==> src/rtl/mul12u_share_arb.sv <==
// One pipelined 12x12 unsigned multiplier shared by NREQ requesters, with results tagged by requester ID.
// The MUL12_ARB_RR_EN macro selects round-robin arbitration; when it is not defined, the lowest index wins.
module mul12u_share_arb #(
    parameter int NREQ    = 4,
    parameter int LATENCY = 2,
    parameter int IDW     = $clog2(NREQ),
    parameter int CNTW    = 16
) (
    input  logic              clk,
    input  logic              rst,
    input  logic [NREQ-1:0]   req_valid,
    output logic [NREQ-1:0]   req_ready,
    input  logic [NREQ*12-1:0] req_a,
    input  logic [NREQ*12-1:0] req_b,
    output logic              resp_valid,
    output logic [IDW-1:0]    resp_id,
    output logic [23:0]       resp_z,
    output logic              busy,
    output logic [CNTW-1:0]   ops_cnt
);

    // Handshake: requester i transfers on a rising edge where req_valid[i] && req_ready[i].
    // req_ready is a combinational one-hot grant that never asserts without the matching valid.
    // There is no response backpressure, so some request is granted on every cycle that has a valid request.

    logic [NREQ-1:0] grant;
    logic [IDW-1:0]  win_id;
    logic [IDW-1:0]  idx;
    logic [IDW:0]    sum;
    logic            accept;
    logic [11:0]     sel_a;
    logic [11:0]     sel_b;

`ifdef MUL12_ARB_RR_EN
    logic [IDW-1:0]  ptr;
`endif

    // The search visits requesters from lowest to highest priority, so the last valid requester it finds wins.
    always_comb begin
        grant  = '0;
        win_id = '0;
        idx    = '0;
        sum    = '0;
        for (int k = NREQ - 1; k >= 0; k--) begin
`ifdef MUL12_ARB_RR_EN
            sum = {1'b0, ptr} + (IDW+1)'(k);
            if (sum >= (IDW+1)'(NREQ))
                sum = sum - (IDW+1)'(NREQ);
            idx = sum[IDW-1:0];
`else
            idx = IDW'(k);
`endif
            if (req_valid[idx]) begin
                grant      = '0;
                grant[idx] = 1'b1;
                win_id     = idx;
            end
        end
    end

    assign req_ready = grant;
    assign accept    = |grant;

    always_comb begin
        sel_a = '0;
        sel_b = '0;
        for (int k = 0; k < NREQ; k++) begin
            if (grant[k]) begin
                sel_a = req_a[12*k +: 12];
                sel_b = req_b[12*k +: 12];
            end
        end
    end

`ifdef MUL12_ARB_RR_EN
    always_ff @(posedge clk or posedge rst) begin
        if (rst)
            ptr <= '0;
        else if (accept)
            ptr <= (win_id == IDW'(NREQ - 1)) ? '0 : win_id + IDW'(1);
    end
`endif

    // Valid bits shift every cycle. Data registers load only behind a valid bit, so they hold their values between operations.
    logic [LATENCY:1]          v_q;
    logic [LATENCY:1][IDW-1:0] id_q;
    logic [11:0]               a_q;
    logic [11:0]               b_q;
    logic [23:0]               prod;

    always_ff @(posedge clk or posedge rst) begin
        if (rst) begin
            v_q     <= '0;
            id_q    <= '0;
            a_q     <= '0;
            b_q     <= '0;
            ops_cnt <= '0;
        end else begin
            v_q[1] <= accept;
            if (accept) begin
                a_q     <= sel_a;
                b_q     <= sel_b;
                id_q[1] <= win_id;
                ops_cnt <= ops_cnt + CNTW'(1);
            end
            for (int k = 2; k <= LATENCY; k++) begin
                v_q[k] <= v_q[k-1];
                if (v_q[k-1])
                    id_q[k] <= id_q[k-1];
            end
        end
    end

    assign prod = {12'd0, a_q} * {12'd0, b_q};

    generate
        if (LATENCY == 1) begin : g_lat1
            assign resp_z = prod;
        end else begin : g_latn
            // zp[0] holds the product in stage 2; zp[LATENCY-2] is the output stage.
            logic [LATENCY-2:0][23:0] zp;
            always_ff @(posedge clk or posedge rst) begin
                if (rst) begin
                    zp <= '0;
                end else begin
                    if (v_q[1])
                        zp[0] <= prod;
                    for (int k = 1; k <= LATENCY - 2; k++) begin
                        if (v_q[k+1])
                            zp[k] <= zp[k-1];
                    end
                end
            end
            assign resp_z = zp[LATENCY-2];
        end
    endgenerate

    assign resp_valid = v_q[LATENCY];
    assign resp_id    = id_q[LATENCY];
    assign busy       = |v_q;

endmodule

==> config.mk <==
export PLATFORM = ihp-sg13g2
export DESIGN_NAME = mul12u_share_arb
export DESIGN_NICKNAME = d
export VERILOG_FILES = /design/src/rtl/mul12u_share_arb.sv
export SDC_FILE = /design/constraint.sdc
export NUM_CORES = 1
export LEC_CHECK = 0
export BUFFER_PORTS_ARGS = -buffer_cell sg13g2_buf_2
export CORE_ASPECT_RATIO = 0.8
export CORE_MARGIN = 20
export CORE_UTILIZATION = 40
export CTS_CLUSTER_SIZE = 8
export DETAILED_ROUTE_END_ITERATION = 10
export SLEW_MARGIN = 40
export SYNTH_ARGS = -nofsm -noshare
export SYNTH_HDL_FRONTEND = slang
export SYNTH_SLANG_ARGS = --single-unit
==> constraint.sdc <==
create_clock -name clk -period 3.15 [get_ports clk]
set_clock_uncertainty 0.15 [all_clocks]
set_input_delay 0.7875 -clock clk [delete_from_list [all_inputs] [get_ports clk]]
set_output_delay 0.7875 -clock clk [all_outputs]
set_load 0.005 [all_outputs]
==> Yosys cells after proc, flatten, opt, wreduce, memory -nomap -nowiden <==
Index checks and enable logic that the tools add are counted.
{ "classes": {"n_mul": 1, "add_sub_neg": 1, "reduce_logical": 2, "n_mux": 16} }
{ "op_table": {"columns": ["op", "n"], "rows": [
  ["$mux 12", 8],
  ["$mul 12x12->24", 1],
  ["$add 16x1->16 const B", 1],
  ["$mux 4", 4],
  ["$mux 2", 4],
  ["$reduce_or 4->1", 1],
  ["$reduce_or 2->1", 1]
]} }
{ "word_totals": {"wordCells": 27, "regBits": 70, "output_inout_bits": 48} }

==> Logic depth before layout (Yosys ltp) <==
Gate-level depths: netlist of the first run.
{ "logic_depth": {"ltp_word": 8, "ltp_mapped": 24} }

==> Worst setup path before layout of the first run <==
No wires, ideal clock.
{ "synth_path": {"kind": "reg-to-reg", "start": "reg b_q[3]", "end": "reg g_latn.zp (netlist bit resp_z[21])", "path_buffers": 4, "t_required_ns": 2.872, "setup_time_ns": 0.128, "arrival_ns": 2.756, "path_stages_with_launch": 24, "path_slack_ns": 0.116, "path_cell_list": "dfrbpq_1 -> buf_16 -> buf_16 -> buf_16 -> buf_16 -> nand4_1 -> o21ai_1 -> xnor2_1 -> xnor2_1 -> xnor2_1 -> xnor2_1 -> o21ai_1 -> xnor2_1 -> xor2_1 -> nor2b_2 -> inv_1 -> a221oi_1 -> o21ai_1 -> a221oi_1 -> o21ai_1 -> a221oi_1 -> nor2_1 -> xnor2_1 -> o21ai_1"} }
{ "synth_between": {"elab_chain_cells": 1} }
{ "synth_rtl": {"columns": ["item", "line_no", "rtl"], "rows": [
  ["start, declared", "88", "logic [11:0] b_q;"],
  ["start signal, assigned", "102", "b_q <= sel_b;"],
  ["$mul 12x12->24", "114", "assign prod = {12'd0, a_q} * {12'd0, b_q};"],
  ["end signal, assigned by index", "130", "zp[k] <= zp[k-1];"],
  ["end, declared", "121", "logic [LATENCY-2:0][23:0] zp;"]
]} }
Every way passes these cells.
A chain may end at the register's enable or synchronous reset.

==> Final worst setup path of the first run <==
{ "layout_path": {"start": "reg a_q[4]", "end": "reg g_latn.zp (netlist bit resp_z[21])"} }
{ "layout_between": {"elab_chain_cells": 1} }
{ "layout_rtl": {"columns": ["item", "line_no", "rtl"], "rows": [
  ["start, declared", "87", "logic [11:0] a_q;"],
  ["start signal, assigned", "101", "a_q <= sel_a;"],
  ["$mul 12x12->24", "114", null]
]} }
Every way passes these cells.

==> run summary, run 1 <==
Die area: 0.0631 mm2
Synthesized cell area: 0.0178 mm2
Slew Limit Fails: 0
Hold_buf cts: 0
FP Rows: 49
CP required: 3.16 ns
Num ports: 150
Run status: complete, but fails checks
Ranking of synthesized cells by area: dfrbpq_1, xnor2_1, nand2_1, o21ai_1, xor2_1
Crit path buffers/inverters: 3
CTS buffer count: 17
First-pass GRT wire length: 69.6 mm
Worst slew pin tran: 0.495 ns
1st-iter DRT viols: 531
Hold Path Class: register to register
Setup violators final: 6
Crit path max fanout: 8
Register area share after synthesis: 0.193
Inserted Diodes: 0
Post-route ant nets: 0
Clk pin slew, worst setup/hold paths: 0.03 ns
Hold EP: ops_cnt[15]
PortBufs: 149
P&R area growth vs syn: 29.2%
Clock Tree Buf Depth: 2
Synth warn: 1
Most frequent cell after synthesis: nand2_1
Min Tclk post-route: 3.31 ns
Hold path depth: 1
WS Path Type: register to register
Vias in the first global route: 11427
Crit path DAT: 3.33 ns
Top cell type's share of synthesized area: 0.193
Worst reg2reg endpoint: resp_z[21]
DP Area: 0.0210 mm2
H-tree levels: 4
Final period util: 1.05
Cell variety after synth: 34
Via count: 11588
Routability Congestion: 0.602
Max Fclk: 302 MHz
Critical Path Sink Type: register
DRT Wirelength: 44.5 mm
List of most frequent post-synthesis cells: nand2_1, xnor2_1, o21ai_1
Initial antenna violation count: 0
Reg2reg path depth: 22
Initial DRT Pass Iterations: 4
Failing checks: fanout limit, setup timing
Largest net degree at the start of global routing: 17
Initial Util: 0.408
Global route overflow: 0
GRT Overall Usage: 0.0910
Max-cap violations: 0
Worst skew pair latency: 0.30 ns
Syn_nets: 1525
WL/cell: 22.1 um
Seq cells post-synth: 70
Top cell by count, worst path: o21ai_1
Startpoint types: register
CP top delay family: compound AO/OA/AOI/OAI gates
Dominant cell type by area after synthesis: dfrbpq_1
R2R Path Start: a_q[4]
Fin area: 0.0230 mm2
Clk sinks: 70
Cells after Synth: 1423
Worst path cell trace: buf_1, buf_2, nand2_1, and2_1, o21ai_1, xnor2_1, o21ai_1, a221oi_1, nand3_1, o21ai_1, buf_2, o21ai_1, a21oi_1, o21ai_1, a221oi_1, o21ai_1, a221oi_1, o21ai_1, a221oi_1, nor2_1, xnor2_1, o21ai_1
Syn_area_per_cell: 12.5 um2
Rel. slew slack: 0.803
Die Ht: 229 um
Reg2Reg Setup Slack: -0.16 ns
RSZ-0062 raised after global routing: true
Num tapcells: 0
DR vias/cell: 5.76
Dpl hpwl: 35.3 mm
Final Hold Vio Count: 0
Root Driver: buf_8
Worst path max stage delay: 0.26 ns
Max-fanout violation count: 1
Hold path startpoint: ops_cnt[15]
CORE AREA: 0.0437 mm2
Slowest stage cell, crit path: a221oi_1
Share of layout cells above drive strength 1: 0.164
Final nets: 2107
DRC Markers: 0
Setup ws final: -0.164 ns
Chip Width: 276 um
Main synth FF type: dfrbpq_1
CTS tree: done
flip-flops by register name, indices dropped and copies added (netlist names):
| signal | flops |
|---|---|
| a_q | 12 |
| b_q | 12 |
| id_q | 2 |
| ops_cnt | 16 |
| resp_id | 2 |
| resp_z | 24 |
| v_q | 2 |
final cells by class:
| class | instances | area (um2) |
|---|---|---|
| Multi-Input combinational cell | 1210 | 12800 |
| Fill cell | 2567 | 20600 |
| Clock buffer | 17 | 749 |
| Timing Repair Buffer | 672 | 5760 |
| Sequential cell | 70 | 3450 |
| Inverter | 34 | 187 |
| Clock inverter | 10 | 54.4 |
per-stage QoR:
stage | setup WS (ns) | hold slack, ns | utilization | std cells | setup TNS [ns]
detailed placement | -0.152 | 0.124 | 0.481 | 1881 | -0.676
finish | -0.164 | 0.134 | 0.527 | 2013 | -0.432
floorplan | 0.116 | 0.0506 | - | 1423 | 0
CTS | -0.00253 | 0.133 | 0.517 | 1977 | -0.00479
global placement | -0.0514 | 0.120 | 0.481 | 1881 | -0.146
global route | -0.424 | 0.153 | 0.527 | 2013 | -2.90
repair_timing:
| item | CTS | global route |
|---|---|---|
| setup buffers | 69 | 55 |
| setup endpoints to repair | 7 | 11 |
| pin swaps | 55 | 79 |
| resized for setup | 45 | 40 |
kinds of logic (layout without fill, tap and decap cells):
kind of cell / count (synthesis) / count (layout) / synth area share
AOI/OAI and AO/OA: 342 / 342 / 0.198
buffers and inverters: 143 / 733 / 0.100
muxes: 15 / 15 / 0.0153
xor gates and xnor gates: 251 / 251 / 0.205
and+or+nand+nor: 602 / 602 / 0.290
DFF: 70 / 70 / 0.193
routing by layer:
layer,share of wire,wire [um],vias to the layer above,global-route usage
Metal1,-,-,6062,-
Metal2,0.50,22300,5200,0.214
Metal3,0.46,20500,326,0.156
Metal4,0.037,1640,0,0
Metal5,0,0,-,0
worst register-to-register path: stages (launching register included):
cell,delay [ns]
dfrbpq_2,0.21
buf_1,0.07
buf_2,0.11
nand2_1,0.10
and2_1,0.09
o21ai_1,0.16
xnor2_1,0.21
o21ai_1,0.10
a221oi_1,0.23
nand3_1,0.13
o21ai_1,0.10
buf_2,0.13
o21ai_1,0.06
a21oi_1,0.15
o21ai_1,0.10
a221oi_1,0.26
o21ai_1,0.16
a221oi_1,0.17
o21ai_1,0.09
a221oi_1,0.15
nor2_1,0.06
xnor2_1,0.10
o21ai_1,0.09
worst max path at each step:
stage          startpoint  depth (start not counted)          to  slack [ns]
3_3_place_gp       b_q[7]                         21  resp_z[22]       -0.05
6_report           a_q[4]                         22  resp_z[21]       -0.16
4_1_cts            a_q[4]                         20  resp_z[21]      -0.003
2_1_floorplan      b_q[3]                         23  resp_z[21]        0.12
5_1_grt            a_q[4]                         22  resp_z[21]       -0.42
3_5_place_dp       b_q[7]                         21  resp_z[22]       -0.15
placed cells by master, fill, tap and decap left out, types with 8 or more instances in the layout:
master	n
nand4_1	28
buf_2	203
nand2_1	204
nor2_1	88
xnor2_1	189
dfrbpq_2	14
mux2_1	15
xor2_1	62
buf_16	16
inv_1	43
a21o_1	21
dfrbpq_1	56
nor4_2	10
nand3_1	36
nand2_2	13
buf_8	31
buf_1	435
nor2b_1	46
a22oi_1	53
or2_1	35
and2_1	38
nor2_2	8
a221oi_1	40
nor3_1	20
nand2b_1	34
a21oi_1	70
o21ai_1	140
a21oi_2	17
nand3b_1	9
Power of run 1 is left out: the tool's default activity adds up to more than one toggle a clock period on the data nets, which glitch-free logic cannot reach.
==> run 2: changes to the inputs <==
--- a/config.mk
+++ b/config.mk
@@ -8,9 +8,10 @@
 export BUFFER_PORTS_ARGS = -buffer_cell sg13g2_buf_2
 export CORE_ASPECT_RATIO = 0.8
 export CORE_MARGIN = 20
-export CORE_UTILIZATION = 40
+export CORE_UTILIZATION = 56
 export CTS_CLUSTER_SIZE = 8
 export DETAILED_ROUTE_END_ITERATION = 10
+export PLACE_DENSITY = 0.8
 export SLEW_MARGIN = 40
 export SYNTH_ARGS = -nofsm -noshare
 export SYNTH_HDL_FRONTEND = slang
==> run 2 against run 1 <==
The flow still finishes with violations (fanout limit, setup timing). Critical path type unchanged. Fmax fell by 3.7%. Highest routed layer is now Metal5. Flip-flop and latch count did not move. Critical endpoint is now resp_z[20]. Die area fell by 24%.
==> run summary, run 2 (synthesis results as in run 1) <==
Setup ws final: -0.291 ns
DRC Markers: 0
Most common cell after layout, fill and taps aside: buf_1
Die Ht: 200 um
Fin area: 0.0223 mm2
Max-cap violations: 0
Crit path max fanout: 8
Dpl cells: 1772
Root Driver: buf_8
Layout Utilization: 0.721
WS Path Type: register to register
CTS buffer count: 17
Reg2Reg Setup Slack: -0.29 ns
Routability Congestion: 0.648
Rel. slew slack: 0.809
Vias in the first global route: 10960
WL/cell: 23.4 um
Initial antenna violation count: 0
Inserted Diodes: 0
Initial Util: 0.577
GRT Overall Usage: 0.117
Post-Layout Cell Count: 1909
Fill count: 1452
Slowest stage cell, crit path: a221oi_1
Initial DRT Pass Iterations: 5
Via count: 11650
Share of layout cells above drive strength 1: 0.177
PortBufs: 149
Final nets: 2003
Max Fclk: 291 MHz
Clk sinks: 70
Chip Width: 239 um
Hold Path Class: register to register
Clock Tree Buf Depth: 2
FP Rows: 41
H-tree levels: 4
Worst path max stage delay: 0.22 ns
Min Tclk post-route: 3.44 ns
P&R area growth vs syn: 24.9%
Crit path buffers/inverters: 7
Post-route ant nets: 0
Final Hold Vio Count: 0
Failing checks: fanout limit, setup timing
CP required: 3.17 ns
Max-fanout violation count: 1
Sequential cell area: 0.00346 mm2
Worst skew pair latency: 0.30 ns
Run status: complete, but fails checks
Num tapcells: 0
Max reg flops: 24
CP top delay family: compound AO/OA/AOI/OAI gates
Die area: 0.0478 mm2
DRT Wirelength: 44.6 mm
CORE AREA: 0.0309 mm2
1st-iter DRT viols: 747
DP Area: 0.0201 mm2
Most frequent cells in the layout: buf_1, buf_2, nand2_1
Startpoint types: register
CTS tree: done
RSZ-0062 raised after global routing: true
Critical Path Sink Type: register
First-pass GRT wire length: 67.2 mm
Slew Limit Fails: 0
Multi-input combinational cell area: 0.0128 mm2
Global route overflow: 0
Dpl hpwl: 34.1 mm
Worst slew pin tran: 0.479 ns
Num ports: 150
Setup violators final: 8
Crit path DAT: 3.47 ns
Final period util: 1.09
Largest net degree at the start of global routing: 17
Clk pin slew, worst setup/hold paths: 0.03 ns
DR vias/cell: 6.10
-- run 2: final timing paths --
path	startpoint	endpoint	depth (start not counted)
min	ops_cnt[15]	ops_cnt[15]	1
min in group asynchronous	rst	resp_z[8]	2
min reg2reg	ops_cnt[15]	ops_cnt[15]	1
max	a_q[3]	resp_z[20]	25
max reg2reg	a_q[3]	resp_z[20]	25
max in group asynchronous	rst	a_q[2]	4
-- run 2: worst register-to-register path: stages (launching register included) --
cell and delay (ns):
dfrbpq_2 0.21, buf_8 0.09, buf_1 0.10, nand2_2 0.08, and2_1 0.09, o21ai_1 0.17, buf_1 0.12, a21o_1 0.10
buf_2 0.10, a21oi_2 0.06, o21ai_1 0.16, buf_1 0.13, and3_2 0.16, nor2_1 0.06, a221oi_1 0.22, buf_1 0.13
nand3_1 0.08, buf_4 0.10, nor2_1 0.15, a221oi_1 0.13, o21ai_1 0.20, nor3_2 0.06, o21ai_1 0.13, a21oi_2 0.11
xnor2_1 0.11, mux2_1 0.11
-- run 2: routing by layer --
metal   vias to the layer above  global-route usage  wire (um)
Metal5                        -                   0         63
Metal1                     5876                   -          -
Metal3                      557               0.195      20100
Metal2                     5209               0.279      21700
Metal4                        8             0.00324       2860
-- run 2: repair_timing --
| item | CTS | global route |
|---|---|---|
| endpoints found under the setup margin | 9 | 9 |
| pin swaps | 81 | 62 |
| hold buffers | 0 | 0 |
| gates resized for setup | 59 | 49 |
| setup buffers | 59 | 53 |
-- run 2: cell type report --
class                      count  area share
clock buffer                  17      0.0337
clock inverter                10     0.00245
sequential                    70       0.155
multi-input combinational   1210       0.577
timing repair buffer         568       0.223
inverter                      34     0.00848
-- run 2: through the flow --
step | setup TNS [ns] | setup WS (ns) | hold WS, ns
after global routing | -3.37 | -0.492 | 0.144
after detailed placement | -1.42 | -0.313 | 0.122
final | -1.46 | -0.291 | 0.132
after CTS | -0.145 | -0.0534 | 0.130
after floorplan | 0 | 0.116 | 0.0506
after global placement | -0.385 | -0.165 | 0.121
Power of run 2 is left out for the same reason.
==> run 3: changes to the inputs <==
--- a/config.mk
+++ b/config.mk
@@ -12,6 +12,7 @@
 export CTS_CLUSTER_SIZE = 8
 export DETAILED_ROUTE_END_ITERATION = 10
 export PLACE_DENSITY = 0.8
+export SETUP_SLACK_MARGIN = 0.4
 export SLEW_MARGIN = 40
 export SYNTH_ARGS = -nofsm -noshare
 export SYNTH_HDL_FRONTEND = slang
==> run 3 against run 2 <==
The flow still finishes with violations (fanout limit, setup timing). Via count grew 3.5%. Wire length grew 3.5%. Cell count grew 1.7%. Register-to-register slack gained 0.06 ns. Fmax grew 1.6%. Non-clock buffer count grew 33. Critical path type unchanged. Setup slack gained 0.055 ns.
==> run summary, run 3 (synthesis results as in run 1) <==
Worst skew pair latency: 0.30 ns
1st-iter DRT viols: 1079
FP Rows: 41
Crit path DAT: 3.40 ns
GRT Overall Usage: 0.118
Min Tclk post-route: 3.39 ns
Clk sinks: 70
Chip Width: 239 um
Top cell by count, worst path: o21ai_1
Num ports: 150
Post-Layout Cell Count: 1942
Initial DRT Pass Iterations: 5
CP endpoint: resp_z[21]
Clock Tree Buf Depth: 2
CTS tree: done
Crit path max fanout: 8
Hold Path Class: register to register
Startpoint types: register
Rel. slew slack: 0.861
Reg2Reg Setup Slack: -0.24 ns
Final period util: 1.07
CORE AREA: 0.0309 mm2
Routability Congestion: 0.642
Share of layout cells above drive strength 1: 0.193
Largest net degree at the start of global routing: 17
Final nets: 2036
DR vias/cell: 6.21
First-pass GRT wire length: 68.5 mm
CTS buffer count: 17
R2R Path Start: b_q[3]
Run status: complete, but fails checks
Most frequent cells in the layout: buf_1, buf_2, xnor2_1, nand2_1, o21ai_1
Via count: 12055
Critical Path Sink Type: register
Multi-input combinational cell area: 0.0129 mm2
RSZ-0062 raised after global routing: true
Failing checks: fanout limit, setup timing
Vias in the first global route: 11076
Max-cap violations: 0
DRC Markers: 0
Reg2reg path depth: 24
Slew Limit Fails: 0
Die Ht: 200 um
Die area: 0.0478 mm2
DRT Wirelength: 46.2 mm
Max Fclk: 295 MHz
Worst path max stage delay: 0.24 ns
Clk pin slew, worst setup/hold paths: 0.03 ns
Inserted Diodes: 0
Initial antenna violation count: 0
Worst slew pin tran: 0.348 ns
Final Hold Vio Count: 0
Sequential cell area: 0.00346 mm2
Crit path from: b_q[3]
Max-fanout violation count: 1
PortBufs: 149
H-tree levels: 4
Dpl hpwl: 33.4 mm
WS Path Type: register to register
Global route overflow: 0
P&R area growth vs syn: 27.3%
Dpl cells: 1743
Slowest stage cell, crit path: dfrbpq_2
Setup ws final: -0.236 ns
Max reg flops: 24
Root Driver: buf_8
WL/cell: 23.8 um
Fill count: 1422
Num tapcells: 0
CP required: 3.17 ns
Post-route ant nets: 0
Worst path cell trace: buf_8, a22oi_1, o21ai_1, xor2_1, xnor2_1, buf_2, buf_1, buf_1, nor2_2, xor2_1, xnor2_1, buf_2, inv_1, nor2_1, mux2_1, a22oi_1, nor4_2, o21ai_1, a221oi_1, o21ai_1, a221oi_1, nor2_1, xnor2_1, o21ai_1
Worst reg2reg endpoint: resp_z[21]
Initial Util: 0.577
Most common cell after layout, fill and taps aside: buf_1
Setup violators final: 11
## run 3: changes by cell type in the layout (fill, tap and decap cells not counted), sizes merged
| cell | previous run | this run |
|---|---|---|
| buf | 585 | 618 |
## run 3: layer usage
| metal | track usage | part of all wire | wire [um] |
|---|---|---|---|
| Metal3 | 0.193 | 0.44 | 20200 |
| Metal2 | 0.290 | 0.49 | 22500 |
| Metal4 | 0.00297 | 0.077 | 3550 |
| Metal5 | 0 | 0.00045 | 21 |
## run 3: through the flow
stage | worst slack (ns) | setup TNS [ns] | util | cell area (um2) | hold WS (ns)
6_report | -0.236 | -1.50 | 0.734 | 22700 | 0.132
3_5_place_dp | -0.192 | -0.969 | 0.643 | 19900 | 0.134
3_3_place_gp | -0.0451 | -0.129 | 0.643 | 19900 | 0.129
2_1_floorplan | 0.121 | 0 | - | 17800 | 0.0506
4_1_cts | -0.0479 | -0.129 | 0.706 | 21800 | 0.141
5_1_grt | -0.503 | -4.50 | 0.734 | 22700 | 0.158
## run 3: repair_timing
| item | CTS | global route |
|---|---|---|
| pin swaps | 76 | 100 |
| gates resized for setup | 87 | 73 |
| setup endpoints to repair | 13 | 15 |
| setup buffers | 99 | 73 |
| hold buffers | 0 | 0 |
| gates cloned | 0 | 0 |
## run 3: worst min-delay path by stage
stage	start	endpoint	slack (ns)	cells past startpoint
detailed placement	ops_cnt[4]	ops_cnt[4]	0.13	1
CTS	ops_cnt[15]	ops_cnt[15]	0.14	1
global placement	resp_z[0]	resp_z[0]	0.13	2
finish	ops_cnt[15]	ops_cnt[15]	0.13	1
floorplan	v_q[1]	v_q[2]	0.05	0
global route	resp_z[1]	resp_z[1]	0.16	2
## run 3: worst max-delay path: cells and delay by family (launching register included)
kind	cells	cell delay, ns
XOR/XNOR	5	0.74
AND/OR/NAND/NOR	4	0.38
buffers and inverters	6	0.58
flip-flops	1	0.24
multiplexers	1	0.13
AO/OA/AOI/OAI	8	1.01
## run 3: layout make-up
| class | count | area share |
|---|---|---|
| Clock inverter | 10 | 0.00240 |
| Inverter | 34 | 0.00832 |
| Sequential cell | 70 | 0.152 |
| Clock buffer | 17 | 0.0331 |
| Timing Repair Buffer | 601 | 0.233 |
| Multi-Input combinational cell | 1210 | 0.570 |
Power of run 3 is left out for the same reason.
